Note: the PDK is modified. The flow below ran on ASAP7 with modified .lib files, in which the cells' delays, pin capacitances and power were randomly rescaled. The results are therefore not those of the original ASAP7. The other PDK files (.lef, .gds, wire RC) are unchanged.

File: src/rtl/exc_pkg.sv
// Shared constants for the memory-stage exception checker: exception codes,
// data-memory access widths and the default address map.
package exc_pkg;

    localparam logic [4:0] EXC_NONE = 5'd0;
    localparam logic [4:0] EXC_ADEL = 5'd4;
    localparam logic [4:0] EXC_ADES = 5'd5;
    localparam logic [4:0] EXC_OV   = 5'd12;

    localparam logic [3:0] DM_BYTE = 4'd0;
    localparam logic [3:0] DM_HALF = 4'd1;
    localparam logic [3:0] DM_WORD = 4'd2;

    localparam logic [31:0] DEF_DM_TOP    = 32'h0000_2FFF;
    localparam logic [31:0] DEF_T0_BASE   = 32'h0000_7F00;
    localparam logic [31:0] DEF_T1_BASE   = 32'h0000_7F10;
    localparam logic [31:0] DEF_T_CNT_OFS = 32'd8;
    localparam logic [31:0] T_BLOCK_LAST  = 32'd11;

endpackage

File: src/rtl/exc_addr_fault.sv
// Combinational data-memory fault detector: alignment, reserved width,
// address range and timer register access rules.
module exc_addr_fault
    import exc_pkg::*;
#(
    parameter logic [31:0] DM_TOP    = DEF_DM_TOP,
    parameter logic [31:0] T0_BASE   = DEF_T0_BASE,
    parameter logic [31:0] T1_BASE   = DEF_T1_BASE,
    parameter logic [31:0] T_CNT_OFS = DEF_T_CNT_OFS
) (
    input  logic [31:0] i_addr,
    input  logic [3:0]  i_mode,
    input  logic        i_unaligned,
    input  logic        i_is_store,
    output logic        o_fault
);

    logic [31:0] w_addr;
    logic        w_reserved;
    logic        w_misalign;
    logic        w_in_dm;
    logic        w_in_t0;
    logic        w_in_t1;
    logic        w_in_timer;
    logic        w_cnt_hit;
    logic        w_timer_fault;

    // Unaligned-class accesses touch the whole enclosing word.
    assign w_addr = i_unaligned ? {i_addr[31:2], 2'b00} : i_addr;

    assign w_reserved = (i_mode > DM_WORD);
    assign w_misalign = !i_unaligned &&
                        (((i_mode == DM_HALF) && i_addr[0]) ||
                         ((i_mode == DM_WORD) && (i_addr[1:0] != 2'b00)));

    assign w_in_dm    = (w_addr <= DM_TOP);
    assign w_in_t0    = (w_addr >= T0_BASE) && (w_addr <= T0_BASE + T_BLOCK_LAST);
    assign w_in_t1    = (w_addr >= T1_BASE) && (w_addr <= T1_BASE + T_BLOCK_LAST);
    assign w_in_timer = w_in_t0 || w_in_t1;

    assign w_cnt_hit  = (w_addr == T0_BASE + T_CNT_OFS) ||
                        (w_addr == T1_BASE + T_CNT_OFS);

    // Timer registers are word-only and COUNT is read-only.
    assign w_timer_fault = w_in_timer &&
                           ((i_mode != DM_WORD) || i_unaligned ||
                            (i_is_store && w_cnt_hit));

    assign o_fault = w_reserved || w_misalign || w_timer_fault ||
                     !(w_in_dm || w_in_timer);

endmodule

File: config.mk
export PLATFORM = asap7
export DESIGN_NAME = exc_addr_fault
export DESIGN_NICKNAME = d
export VERILOG_FILES = /design/src/rtl/exc_pkg.sv /design/src/rtl/exc_addr_fault.sv
export SDC_FILE = /design/constraint.sdc
export NUM_CORES = 1
export LEC_CHECK = 0
export BUFFER_PORTS_ARGS = -buffer_cell BUFx2_ASAP7_75t_R
export CAP_MARGIN = 20
export CORE_AREA = 1.2 1.2 5.3 5.5
export CORNER = WC
export DETAILED_ROUTE_END_ITERATION = 8
export DIE_AREA = 0 0 6.5 6.7
export GPL_TIMING_DRIVEN = 1
export SKIP_LAST_GASP = 1
export SYNTH_ARGS = -nofsm -noshare
export SYNTH_HDL_FRONTEND = slang
export SYNTH_SLANG_ARGS = --single-unit
export WC_NLDM_LIB_FILES = /design/modified/asap7sc7p5t_AO_RVT_SS_nldm_211120.lib /design/modified/asap7sc7p5t_INVBUF_RVT_SS_nldm_220122.lib /design/modified/asap7sc7p5t_OA_RVT_SS_nldm_211120.lib /design/modified/asap7sc7p5t_SIMPLE_RVT_SS_nldm_211120.lib /design/modified/asap7sc7p5t_SEQ_RVT_SS_nldm_220123.lib
File: constraint.sdc
# times in ps, capacitances in fF
create_clock -name vclk -period 282
set_input_delay 42.3 -clock vclk [all_inputs]
set_output_delay 42.3 -clock vclk [all_outputs]
set_load 5 [all_outputs]
File: asap7_excerpts/config.mk
# From asap7/config.mk (excerpt)
# The design's config.mk overrides what is set with ?=.
export DONT_USE_CELLS          = *x1p*_ASAP7* *xp*_ASAP7*
export DONT_USE_CELLS          += SDF* ICG*
export MIN_ROUTING_LAYER       ?= M2
export MIN_CLK_ROUTING_LAYER   ?= M4
export MAX_ROUTING_LAYER       ?= M7
File: asap7_excerpts/tech.lef
# From asap7/lef/asap7_tech_1x_201209.lef (excerpt)
LAYER M1
  TYPE ROUTING ;
  DIRECTION VERTICAL ;
  PITCH 0.036 ;
  WIDTH 0.018 ;
END M1
LAYER M2
  TYPE ROUTING ;
  DIRECTION HORIZONTAL ;
  WIDTH 0.018 ;
  PITCH 0.045 0.036 ;
END M2
LAYER M3
  TYPE ROUTING ;
  DIRECTION VERTICAL ;
  PITCH 0.036 ;
  WIDTH 0.018 ;
END M3
LAYER M4
  TYPE ROUTING ;
  DIRECTION HORIZONTAL ;
  PITCH 0.048 ;
  WIDTH 0.024 ;
END M4
LAYER M5
  TYPE ROUTING ;
  DIRECTION VERTICAL ;
  PITCH 0.048 ;
  WIDTH 0.024 ;
END M5
LAYER M6
  TYPE ROUTING ;
  DIRECTION HORIZONTAL ;
  PITCH 0.064 ;
  WIDTH 0.032 ;
END M6
LAYER M7
  TYPE ROUTING ;
  DIRECTION VERTICAL ;
  PITCH 0.064 ;
  WIDTH 0.032 ;
  TYPE ROUTING ;
  DIRECTION VERTICAL ;
END M7
# From asap7/lef/asap7sc7p5t_28_R_1x_220121a.lef (excerpt)
SITE asap7sc7p5t
  CLASS CORE ;
  SIZE 0.054 BY 0.270 ;
END asap7sc7p5t
File: asap7_excerpts/setRC.tcl
# From asap7/setRC.tcl (excerpt)
# kohm/um and fF/um, for estimates until the routed wires are extracted.
set_layer_rc -layer M2 -resistance 4.62311E-02 -capacitance 1.84542E-01
set_layer_rc -layer M3 -resistance 3.63251E-02 -capacitance 1.53955E-01
set_layer_rc -layer M4 -resistance 2.03083E-02 -capacitance 1.89434E-01
set_layer_rc -layer M5 -resistance 1.93005E-02 -capacitance 1.71593E-01
set_layer_rc -layer M6 -resistance 1.18619E-02 -capacitance 1.76146E-01
set_layer_rc -layer M7 -resistance 1.25311E-02 -capacitance 1.47030E-01
set_wire_rc -signal -resistance 3.23151E-02 -capacitance 1.73323E-01
set_wire_rc -clock -resistance 5.13971E-02 -capacitance 1.44549E-01
File: asap7_excerpts/modified/cells.lib
/* modified .lib: these are not the original PDK's values */
/* An excerpt, not the whole library; the values are the modified ones that the flow read. Cells:
   for some kinds of gate, the type with the most total area after synthesis of the first run. Some
   cells of the worst setup path after synthesis of the first run are included. Delay tables are
   given for some arcs of that path, cut to the rows and columns near its slews and loads. Of an
   arc's conditions, only those that set its delay on the path are kept. The other tables are
   samples, cut to their first index points. All files have the units and conditions of the first.
   Everything else is left out. */
/* /design/modified/asap7sc7p5t_AO_RVT_SS_nldm_211120.lib (modified) */
library (asap7sc7p5t_AO_RVT_SS_nldm_211120) {
  delay_model : table_lookup;
  capacitive_load_unit (1,ff);
  leakage_power_unit : "1pW";
  time_unit : "1ps";
  voltage_unit : "1V";
  nom_voltage : 0.63;
  lu_table_template (delay_template_7x7_x1) {
    variable_1 : input_net_transition;
    variable_2 : total_output_net_capacitance;
  }
  power_lut_template (power_template_7x7_x1) {
    variable_1 : input_transition_time;
    variable_2 : total_output_net_capacitance;
  }
  cell (AO211x2_ASAP7_75t_R) {
    area : 0.23328;
    leakage_power () {
      value : 1759.65;
    }
    pin (Y) {
      direction : output;
      function : "(A1 * A2) + (B) + (C)";
      timing () {
        related_pin : "C";
        timing_sense : positive_unate;
        timing_type : combinational;
        when : "(A1 * !A2 * !B)";
        cell_fall (delay_template_7x7_x1) {
          index_1 ("10, 20, 40");
          index_2 ("2.88, 5.76");
          values ( \
            "57.0107, 69.0491", \
            "60.4678, 72.5116", \
            "68.0216, 80.0582" \
          );
        }
      }
      internal_power () {
        related_pin : "C";
        when : "(!A1 * !A2 * !B)";
        rise_power (power_template_7x7_x1) {
          index_1 ("5, 10");
          index_2 ("1.44, 2.88");
          values ( \
            "0.0650787, 0.0680541", \
            "0.0628872, 0.065905" \
          );
        }
      }
    }
    pin (A1) {
      direction : input;
      capacitance : 0.919463;
    }
    pin (A2) {
      direction : input;
      capacitance : 0.865436;
    }
    pin (B) {
      direction : input;
      capacitance : 0.837122;
    }
    pin (C) {
      direction : input;
      capacitance : 0.880425;
    }
  }
}
/* /design/modified/asap7sc7p5t_INVBUF_RVT_SS_nldm_220122.lib (modified) */
library (asap7sc7p5t_INVBUF_RVT_SS_nldm_211120) {
  lu_table_template (delay_template_7x7_x1) {
    variable_1 : input_net_transition;
    variable_2 : total_output_net_capacitance;
  }
  cell (INVx1_ASAP7_75t_R) {
    area : 0.04374;
    leakage_power () {
      value : 431.366;
    }
    pin (Y) {
      direction : output;
      function : "!A";
      timing () {
        related_pin : "A";
        timing_sense : negative_unate;
        timing_type : combinational;
        cell_rise (delay_template_7x7_x1) {
          index_1 ("5, 10");
          index_2 ("0.72, 1.44, 2.88");
          values ( \
            "12.122, 17.8404, 29.132", \
            "14.2807, 20.0386, 31.3431" \
          );
        }
      }
    }
    pin (A) {
      direction : input;
      capacitance : 0.665581;
    }
  }
}
/* /design/modified/asap7sc7p5t_OA_RVT_SS_nldm_211120.lib (modified) */
library (asap7sc7p5t_OA_RVT_SS_nldm_211120) {
  lu_table_template (delay_template_7x7_x1) {
    variable_1 : input_net_transition;
    variable_2 : total_output_net_capacitance;
  }
  cell (OA211x2_ASAP7_75t_R) {
    area : 0.11664;
    leakage_power () {
      value : 2087.59;
    }
    pin (Y) {
      direction : output;
      function : "(A1 * B * C) + (A2 * B * C)";
      timing () {
        related_pin : "A1";
        timing_sense : positive_unate;
        timing_type : combinational;
        cell_rise (delay_template_7x7_x1) {
          index_1 ("5, 10, 20");
          index_2 ("1.44, 2.88");
          values ( \
            "30.2671, 35.4867", \
            "31.3771, 36.5839", \
            "33.7462, 38.9682" \
          );
        }
      }
    }
    pin (A1) {
      direction : input;
      capacitance : 0.470619;
    }
    pin (A2) {
      direction : input;
      capacitance : 0.500659;
    }
    pin (B) {
      direction : input;
      capacitance : 0.37954;
    }
    pin (C) {
      direction : input;
      capacitance : 0.390162;
    }
  }
}
/* /design/modified/asap7sc7p5t_SIMPLE_RVT_SS_nldm_211120.lib (modified) */
library (asap7sc7p5t_SIMPLE_RVT_SS_nldm_211120) {
  lu_table_template (delay_template_7x7_x1) {
    variable_1 : input_net_transition;
    variable_2 : total_output_net_capacitance;
  }
  power_lut_template (power_template_7x7_x1) {
    variable_1 : input_transition_time;
    variable_2 : total_output_net_capacitance;
  }
  cell (AND2x2_ASAP7_75t_R) {
    area : 0.08748;
    leakage_power () {
      value : 2303.63;
    }
    pin (Y) {
      direction : output;
      function : "(A * B)";
      timing () {
        related_pin : "A";
        timing_sense : positive_unate;
        timing_type : combinational;
        cell_rise (delay_template_7x7_x1) {
          index_1 ("5, 10");
          index_2 ("1.44, 2.88, 5.76");
          values ( \
            "35.4145, 42.5155, 55.0225", \
            "37.1991, 44.2966, 56.8124" \
          );
        }
      }
      internal_power () {
        related_pin : "B";
        rise_power (power_template_7x7_x1) {
          index_1 ("5, 10, 20");
          index_2 ("1.44, 2.88, 5.76");
          values ( \
            "0.0958051, 0.0999796, 0.103687", \
            "0.0946335, 0.0985313, 0.10234", \
            "0.0921833, 0.0957934, 0.0993897" \
          );
        }
      }
    }
    pin (A) {
      direction : input;
      capacitance : 0.56832;
    }
    pin (B) {
      direction : input;
      capacitance : 0.622793;
    }
  }
  cell (NAND2x1_ASAP7_75t_R) {
    area : 0.08748;
    leakage_power () {
      value : 662.935;
    }
    pin (Y) {
      direction : output;
      function : "(!A) + (!B)";
      timing () {
        related_pin : "A";
        timing_sense : negative_unate;
        timing_type : combinational;
        cell_rise (delay_template_7x7_x1) {
          index_1 ("5, 10");
          index_2 ("0.72, 1.44");
          values ( \
            "17.5116, 23.0643", \
            "19.4351, 25.0355" \
          );
        }
      }
    }
    pin (A) {
      direction : input;
      capacitance : 1.16537;
    }
    pin (B) {
      direction : input;
      capacitance : 1.1648;
    }
  }
  cell (NOR2x1_ASAP7_75t_R) {
    area : 0.08748;
    leakage_power () {
      value : 1244.33;
    }
    pin (Y) {
      direction : output;
      function : "(!A * !B)";
      timing () {
        related_pin : "A";
        timing_sense : negative_unate;
        timing_type : combinational;
        cell_rise (delay_template_7x7_x1) {
          index_1 ("5, 10, 20");
          index_2 ("0.72, 1.44, 2.88");
          values ( \
            "13.6658, 18.2229, 27.2376", \
            "15.2653, 19.8562, 28.9079", \
            "18.0342, 22.6594, 31.7662" \
          );
        }
      }
    }
    pin (A) {
      direction : input;
      capacitance : 1.30688;
    }
    pin (B) {
      direction : input;
      capacitance : 1.32836;
    }
  }
  cell (OR4x1_ASAP7_75t_R) {
    area : 0.10206;
    leakage_power () {
      value : 970.973;
    }
    pin (Y) {
      direction : output;
      function : "(A) + (B) + (C) + (D)";
      timing () {
        related_pin : "D";
        timing_sense : positive_unate;
        timing_type : combinational;
        cell_fall (delay_template_7x7_x1) {
          index_1 ("5, 10, 20");
          index_2 ("0.72, 1.44, 2.88");
          values ( \
            "42.6616, 47.3837, 54.9838", \
            "43.4326, 48.1649, 55.7385", \
            "44.7788, 49.5172, 57.0885" \
          );
        }
      }
      internal_power () {
        related_pin : "D";
        rise_power (power_template_7x7_x1) {
          index_1 ("5, 10");
          index_2 ("0.72, 1.44, 2.88");
          values ( \
            "0.0580056, 0.0600201, 0.0616694", \
            "0.0567035, 0.0586721, 0.0604263" \
          );
        }
      }
    }
    pin (A) {
      direction : input;
      capacitance : 0.698025;
    }
    pin (B) {
      direction : input;
      capacitance : 0.642449;
    }
    pin (C) {
      direction : input;
      capacitance : 0.637375;
    }
    pin (D) {
      direction : input;
      capacitance : 0.661432;
    }
  }
  cell (OR5x1_ASAP7_75t_R) {
    area : 0.11664;
    pin (Y) {
      direction : output;
      function : "(A) + (B) + (C) + (D) + (E)";
      timing () {
        related_pin : "E";
        timing_sense : positive_unate;
        timing_type : combinational;
        cell_fall (delay_template_7x7_x1) {
          index_1 ("10, 20");
          index_2 ("0.72, 1.44");
          values ( \
            "53.8515, 59.1719", \
            "55.285, 60.596" \
          );
        }
      }
    }
    pin (A) {
      direction : input;
      capacitance : 0.608653;
    }
    pin (B) {
      direction : input;
      capacitance : 0.547771;
    }
    pin (C) {
      direction : input;
      capacitance : 0.545824;
    }
    pin (D) {
      direction : input;
      capacitance : 0.547437;
    }
    pin (E) {
      direction : input;
      capacitance : 0.594304;
    }
  }
}
# results with the modified .lib
## The excerpt's cells in the synthesized netlist of the first run

Instances and area:

| cell type | number | area of all instances (um^2) |
|---|---|---|
| OR4x1 | 5 | 0.510 |
| OR5x1 | 4 | 0.467 |
| AND2x2 | 3 | 0.262 |
| AO211x2 | 1 | 0.233 |
| INVx1 | 5 | 0.219 |
| NAND2x1 | 2 | 0.175 |
| NOR2x1 | 2 | 0.175 |
| OA211x2 | 1 | 0.117 |
| other types (3) | 4 | 0.452 |
| all cells | 27 | 2.610 |

## Worst setup path after synthesis of the first run, arc by arc

OpenSTA, ideal clock, no wires.

| launch | value |
|---|---|
| kind | in2out |
| arrival at the input port | 42.3 ps |

Arc by arc:

| cell type | arc | edges | input slew (ps) | fanout | output load (fF) | cell delay (ps) |
|---|---|---|---|---|---|---|
| OR4x1 | D to Y | fall to fall | 0.0 | 1 | 0.59 | 41.1 |
| OR5x1 | E to Y | fall to fall | 15.8 | 1 | 0.59 | 53.8 |
| OR5x1 | E to Y | fall to fall | 18.6 | 1 | 0.88 | 56.2 |
| AO211x2 | C to Y | fall to fall | 21.0 | 1 | 5.00 | 69.7 |

| at the end point | value |
|---|---|
| arrival | 263.1 ps |
| data required time | 239.7 ps |
| path slack | -23.4 ps |

# results with the modified .lib
==> impl_metrics.toml, run 1 <==
[timing]
drv_slew = 0
min_period_ps = 330
fin_ws_ps = -48.2
finalCritPeriodShare = 1.17
hold_viol = 0
setup_viol = 1
max_freq_ghz = 3.03
max_slew_margin = 0.885
worst_hold_slack_ps = 193
tightestPinTransition_ps = 36.9
rsz0062_at_grt = "true"

[critical_path]
critical_path.slowest_cell = "AO211x2"
crit_path_end_kind = "output port"
criticalPathCategory = "primary input to output port"
worstSetupStartpointType = "primary input"
worstPathCellList = "BUFx2 -> OR4x1 -> OR5x1 -> OR5x1 -> AO211x2 -> BUFx6f"
path_buf_inv = 2
cp.required_ps = 240
critPathArrivalTime_ps = 288
path_common_cell = "OR5x1"
cp_max_fo = 1
path_delay_family = "simple AND/OR/NAND/NOR gates"
slowest_delay_ps = 52

[routing]
ant_nets = 0
dr.pass1.iters = 1
wl_per_cell_um = 1.13
drc_errors = 0
via_per_inst = 4.36
num_vias = 427
totalWireLength_um = 111
initialDrtViolationCount = 0

[synth]
synthTopCellsByArea = "OR4x1, OR5x1, AND2x2, AO211x2, INVx1"
synth_area_sq_um = 2.61
yosys_warnings = 1
syn_inst = 27
synth_sequential_area_ratio = 0
yosysUniqueCellTypes = 11
synthesis.nets = 65
synth_top_area_cell = "OR4x1"
syn_area_per_cell_sq_um = 0.0967
ys_top_cells_by_count = "INVx1, OR4x1, OR5x1"
yosysTopAreaCellShare = 0.196

[floorplanning]
start_util = 0.159
die-area_sq_um = 43.6
die_h_um = 6.70
ios = 39
core_sq_um = 16.4
fp-row-count = 15
fp.dieW_um = 6.50

[outcome]
outcome = "finished, violations left"
violations = "setup timing"

[clock_network]
cts_hold_buf = 0
postCtsSetupBuffers = 0

[run]
timing.max_cap.violations = 0

[final_layout]
design.seq.count = 0
drive_gt1_frac = 0.676
clockBufferCount = 0
area_delta_synth_final_pct = 151
nFillCells = 104
fin_cells = 98
fin_area_sq_um = 6.56
register_area_sq_um = 0
diodes = 0
nNetsFinal = 108

[power]
power_uw = 10.4
vdd_ir_drop_max_v = 0.000267
powerDensity_nw_per_um2 = 1590
leakage_nw = 49.9

[placed_design]
dp_hpwl_um = 114
port_buffers = 38
gp_congestion = 0.467
placed_cells = 98
place_area_sq_um = 6.47

[global_route]
grt_pass1_wl_um = 172
globalRouteTotalUtil = 0.0304
grt-ovfl-total = 0
grt_pass1_vias = 504
grt_max_degree = 4

[hold_path]
min_path_type = "primary input to output port"
-- metrics by stage --
stage,setup WS (ps),util,setup TNS [ps]
floorplan,-5.50,-,-5.50
global placement,-60.2,0.395,-60.2
detailed placement,-60.8,0.395,-60.8
CTS,-49.4,0.400,-49.4
global route,-53.8,0.400,-53.8
finish,-48.2,0.400,-48.2
-- path summary, 6_finish.rpt --
kind | startpoint | to | slack [ps] | cells after the start
setup / recovery | i_addr[28] | o_fault | -48 | 6
hold / removal | i_addr[22] | o_fault | 193 | 4
-- placed cells by master, fill, tap and decap left out, drive strengths merged --
cell type,Yosys,final
AOI21,1,1
NOR2,2,2
AO211,1,1
INV,5,5
BUF,0,41
OR4,5,5
NAND2,2,2
NAND3,1,1
AO21,2,2
OA211,1,1
AND2,3,3
OR5,4,4
-- what timing repair did --
action,in CTS,in global routing
endpoints found under the setup margin,1,1
gates cloned,0,0
pin swaps,2,0
gates resized for setup,3,0
-- logic make-up (layout without fill, tap and decap cells) --
family / Yosys count / in the layout / synth area share
compound gates: 5 / 5 / 0.246
simple gates: 17 / 17 / 0.670
buf+inv: 5 / 46 / 0.0838
-- power breakdown --
group / switching [mW] / internal, mW
Combinational: 0.00411 / 0.00624
Clock: 0 / 0
Sequential: 0 / 0
-- layout make-up --
| class | instances | area [sq um] | area share |
|---|---|---|---|
| Inverter | 5 | 0.219 | 0.0333 |
| Multi-Input combinational cell | 22 | 2.39 | 0.364 |
| Tap cell | 30 | 0.875 | 0.133 |
| Timing Repair Buffer | 41 | 3.08 | 0.469 |
-- layer usage --
layer / part of all wire / wire [um] / global-route usage / vias to the layer above
M4: 0.14 / 16 / 0.0204 / 21
M2: 0.29 / 32 / 0.0476 / 178
M6: 0 / 0 / 0 / 0
M7: 0 / 0 / 0 / -
M3: 0.31 / 34 / 0.0450 / 40
M5: 0.25 / 28 / 0.0432 / 0
M1: - / - / - / 188
Note: power is estimated with default switching activity, not from simulation.
==> inputs of run 2 (changes only) <==
--- a/config.mk
+++ b/config.mk
@@ -13,4 +13,5 @@
 export DIE_AREA = 0 0 6.5 6.7
 export GPL_TIMING_DRIVEN = 1
+export PLACE_DENSITY_LB_ADDON = 0.12
 export SKIP_LAST_GASP = 1
 export SYNTH_ARGS = -nofsm -noshare
==> constraint.sdc (replaced) <==
# times in ps, capacitances in fF
create_clock -name vclk -period 282
set_input_delay 42.3 -clock vclk [all_inputs]
set_output_delay 42.3 -clock vclk [all_outputs]
set_load 0.5 [all_outputs]
# results with the modified .lib
==> impl_metrics.toml, run 2 (synthesis gave the netlist of run 1 again) <==
[timing]
fin_ws_ps = -40.0
min_period_ps = 322
drv_slew = 0
setup_viol = 1
finalCritPeriodShare = 1.14
rsz0062_at_grt = "true"
max_slew_margin = 0.884
max_freq_ghz = 3.11
tightestPinTransition_ps = 37.2
hold_viol = 0

[final_layout]
register_area_sq_um = 0
utilization = 0.439
clockBufferCount = 0
drive_gt1_frac = 0.681
fin_area_sq_um = 7.20
multi_input_area_sq_um = 2.39
nFillCells = 108
mostFrequentLayoutCell = "BUFx2"
design.seq.count = 0
diodes = 0
layout_common_cells = "BUFx2, INVx1, OR4x1, OR5x1"
nNetsFinal = 109
area_delta_synth_final_pct = 176

[hold_path]
worstHoldPathCells = 4
hold_start = "i_addr[22]"
whs_endpoint = "o_fault"
min_path_type = "primary input to output port"

[critical_path]
critPathArrivalTime_ps = 280
cp_max_fo = 1
worstSetupStartpointType = "primary input"
worstPathCellList = "BUFx12f -> OR4x1 -> OR4x1 -> AO21x1 -> AO211x2 -> BUFx3"
slowest_delay_ps = 53
critical_path.slowest_cell = "AO211x2"
criticalPathCategory = "primary input to output port"
cp.required_ps = 240
crit_path_end_kind = "output port"
path_common_cell = "OR4x1"

[routing]
dr.pass1.iters = 1
m4_length_um = 16
totalWireLength_um = 128
ant_nets = 0
wl_m2_um = 38
via_per_inst = 4.57
wl_per_cell_um = 1.29
initialDrtViolationCount = 0
wl_m3_um = 51
num_vias = 452
drc_errors = 0

[floorplanning]
ios = 39
start_util = 0.159
core_sq_um = 16.4
die_h_um = 6.70
die-area_sq_um = 43.6
fp.dieW_um = 6.50
fp-row-count = 15

[global_route]
globalRouteTotalUtil = 0.0357
grt_pass1_wl_um = 201
grt-ovfl-total = 0
grt_max_degree = 4
grt_pass1_vias = 519

[outcome]
outcome = "finished, violations left"
violations = "setup timing"

[placed_design]
dp_hpwl_um = 117
place_area_sq_um = 6.55
port_buffers = 38
gp_congestion = 0.450
dpl_worst_slack_ps = -52.9

[power]
power_uw = 12.5
leakage_nw = 59.8
powerDensity_nw_per_um2 = 1740
vdd_ir_drop_max_v = 0.000317

[clock_network]
postCtsSetupBuffers = 0
cts_hold_buf = 0

[run]
timing.max_cap.violations = 0
## run 2: metrics by stage
stage               hold slack, ps  setup TNS, ps  std cells
global placement               187          -51.6         99
CTS                            190          -42.3         99
detailed placement             188          -52.9         99
global route                   191          -47.6         99
floorplan                      139              0         27
finish                         186          -40.0         99
## run 2: metal layers
| metal | share of wire | track usage | vias up |
|---|---|---|---|
| M1 | - | - | 190 |
| M2 | 0.30 | 0.0612 | 204 |
| M3 | 0.40 | 0.0701 | 40 |
| M4 | 0.13 | 0.0165 | 18 |
| M5 | 0.17 | 0.0288 | 0 |
| M6 | 0 | 0 | 0 |
| M7 | 0 | 0 | - |
## run 2: how the worst max path moves through the flow
stage | startpoint | to | slack (ps)
3_5_place_dp | i_addr[28] | o_fault | -53
3_3_place_gp | i_addr[28] | o_fault | -52
4_1_cts | i_addr[24] | o_fault | -42
6_report | i_addr[29] | o_fault | -40
5_1_grt | i_addr[29] | o_fault | -48
2_1_floorplan | i_addr[28] | o_fault | 7
## run 2: repair_timing
action                                  4_1_cts  5_1_grt
endpoints found under the setup margin        1        1
pin swaps                                     7        5
gates resized for setup                      11       10
## run 2: power breakdown
group | total (mW) | internal, mW | switching [mW]
logic | 0.0125 | 0.00816 | 0.00430
clock network | 0 | 0 | 0
registers | 0 | 0 | 0
total | 0.0125 | 0.00816 | 0.00430
## run 2: area by class of cell
| cell class | instances | share of cell area |
|---|---|---|
| Tap cell | 30 | 0.121 |
| Multi-Input combinational cell | 22 | 0.332 |
| Timing Repair Buffer | 42 | 0.516 |
| Inverter | 5 | 0.0304 |
## run 2: worst max-delay path: cells and delay by family
family | cells | cell delay [ps]
buffers and inverters | 2 | 47
AOI/OAI and AO/OA | 2 | 102
and+or+nand+nor | 2 | 87
==> inputs of run 3 (changes only) <==
Settings changed: MAX_ROUTING_LAYER set to M5, PLACE_DENSITY set to 0.65, PLACE_DENSITY_LB_ADDON 0.12 to not set.
# results with the modified .lib
==> impl_metrics.toml, run 3 (synthesis gave the netlist of run 1 again) <==
[global_route]
grtUsagem3 = 0.0534
grt-ovfl-total = 0
grt_max_degree = 4
globalRoute.busiestLayer = "M2"
globalRouteTotalUtil = 0.0412
m2_usage = 0.0773
use_m4 = 0.0116
grt_pass1_wl_um = 182
grt_pass1_vias = 490

[timing]
setup_viol = 1
worst_hold_slack_ps = 186
finalCritPeriodShare = 1.14
tightestPinTransition_ps = 38.7
finalSetupTns_ps = -39.2
max_freq_ghz = 3.11
max_slew_margin = 0.879
rsz0062_at_grt = "true"
drv_slew = 0
hold_viol = 0
min_period_ps = 321
fin_ws_ps = -39.2

[routing]
via_per_inst = 4.42
initialDrtViolationCount = 7
wl_per_cell_um = 1.17
num_vias = 442
dr.pass1.iters = 2
ant_nets = 0
totalWireLength_um = 117
drc_errors = 0

[power]
powerDensity_nw_per_um2 = 1710
vdd_ir_drop_max_v = 0.000307
pwr-share-comb = 1.000
power_switching_uw = 4.24
p_sw_frac = 0.348
leakage_nw = 58.1
p_seq_frac = 0
power_uw = 12.2
clockPowerShare = 0
p_int_uw = 7.89

[critical_path]
critPathArrivalTime_ps = 279
slowest_delay_ps = 52
cp.required_ps = 240
path_common_cell = "OR4x1"
worstSetupStartpointType = "primary input"
cp_max_fo = 1
criticalPathCategory = "primary input to output port"
worstPathCellList = "BUFx6f -> OR4x1 -> OR4x1 -> AO21x1 -> AO211x2 -> BUFx3"
crit_path_end_kind = "output port"
critical_path.slowest_cell = "AO211x2"
cp-startpoint = "i_addr[16]"
cp-endpoint = "o_fault"

[floorplanning]
start_util = 0.159
die-area_sq_um = 43.6
ios = 39
core_sq_um = 16.4
fp-row-count = 15
die_h_um = 6.70
fp.dieW_um = 6.50

[final_layout]
nFillCells = 98
multi_input_area_sq_um = 2.39
design.seq.count = 0
fin_cells = 100
register_area_sq_um = 0
drive_gt1_frac = 0.686
clockBufferCount = 0
area_delta_synth_final_pct = 174
diodes = 0
mostFrequentLayoutCell = "BUFx2"
fin_area_sq_um = 7.14
utilization = 0.436
layout_common_cells = "BUFx2, INVx1, OR4x1, OR5x1"
nNetsFinal = 110

[outcome]
violations = "setup timing"
outcome = "finished, violations left"

[clock_network]
cts_hold_buf = 0

[placed_design]
port_buffers = 38
dpl_worst_slack_ps = -53.8
dp_hpwl_um = 115
placed_cells = 100
place_area_sq_um = 6.62
gp_congestion = 0.506

[hold_path]
min_path_type = "primary input to output port"

[run]
timing.max_cap.violations = 0
[run 3: final cells by class]
cell class                      count  area share
Tap cell                           30       0.122
Timing Repair Buffer               43       0.512
Inverter                            5      0.0306
Multi-Input combinational cell     22       0.335
[run 3: worst min path at each step]
stage	from	cells after the start	slack (ps)	end
after global placement	i_addr[22]	4	186	o_fault
after CTS	i_addr[22]	4	190	o_fault
after detailed placement	i_addr[22]	4	188	o_fault
after global routing	i_addr[22]	4	191	o_fault
final	i_addr[22]	4	186	o_fault
after floorplan	i_addr[22]	2	139	o_fault
[run 3: power by group through the flow]
stage          Clock (mW)  Combinational, mW  Sequential [mW]
2_1_floorplan           0            0.00208                0
3_3_place_gp            0             0.0106                0
3_5_place_dp            0             0.0107                0
4_1_cts                 0             0.0117                0
5_1_grt                 0             0.0129                0
6_report                0             0.0122                0
[run 3: per-layer routing]
| layer | wire (um) | vias up |
|---|---|---|
| M2 | 48 | 196 |
| M3 | 38 | 42 |
| M6 | 0 | 0 |
| M7 | 0 | - |
| M1 | - | 192 |
| M5 | 11 | 0 |
| M4 | 18 | 12 |
[run 3: critical path, delay by kind of cell]
kind	cells	cell delay [ps]
buf+inv	2	47
compound gates	2	102
simple gates	2	87
[run 3: repair_timing]
action / in CTS / in global routing
endpoints found under the hold margin: 0 / 0
cloned: 0 / 0
setup endpoints to repair: 1 / 1
setup buffers: 0 / 0
gates resized for setup: 11 / 8
pin swaps: 6 / 5
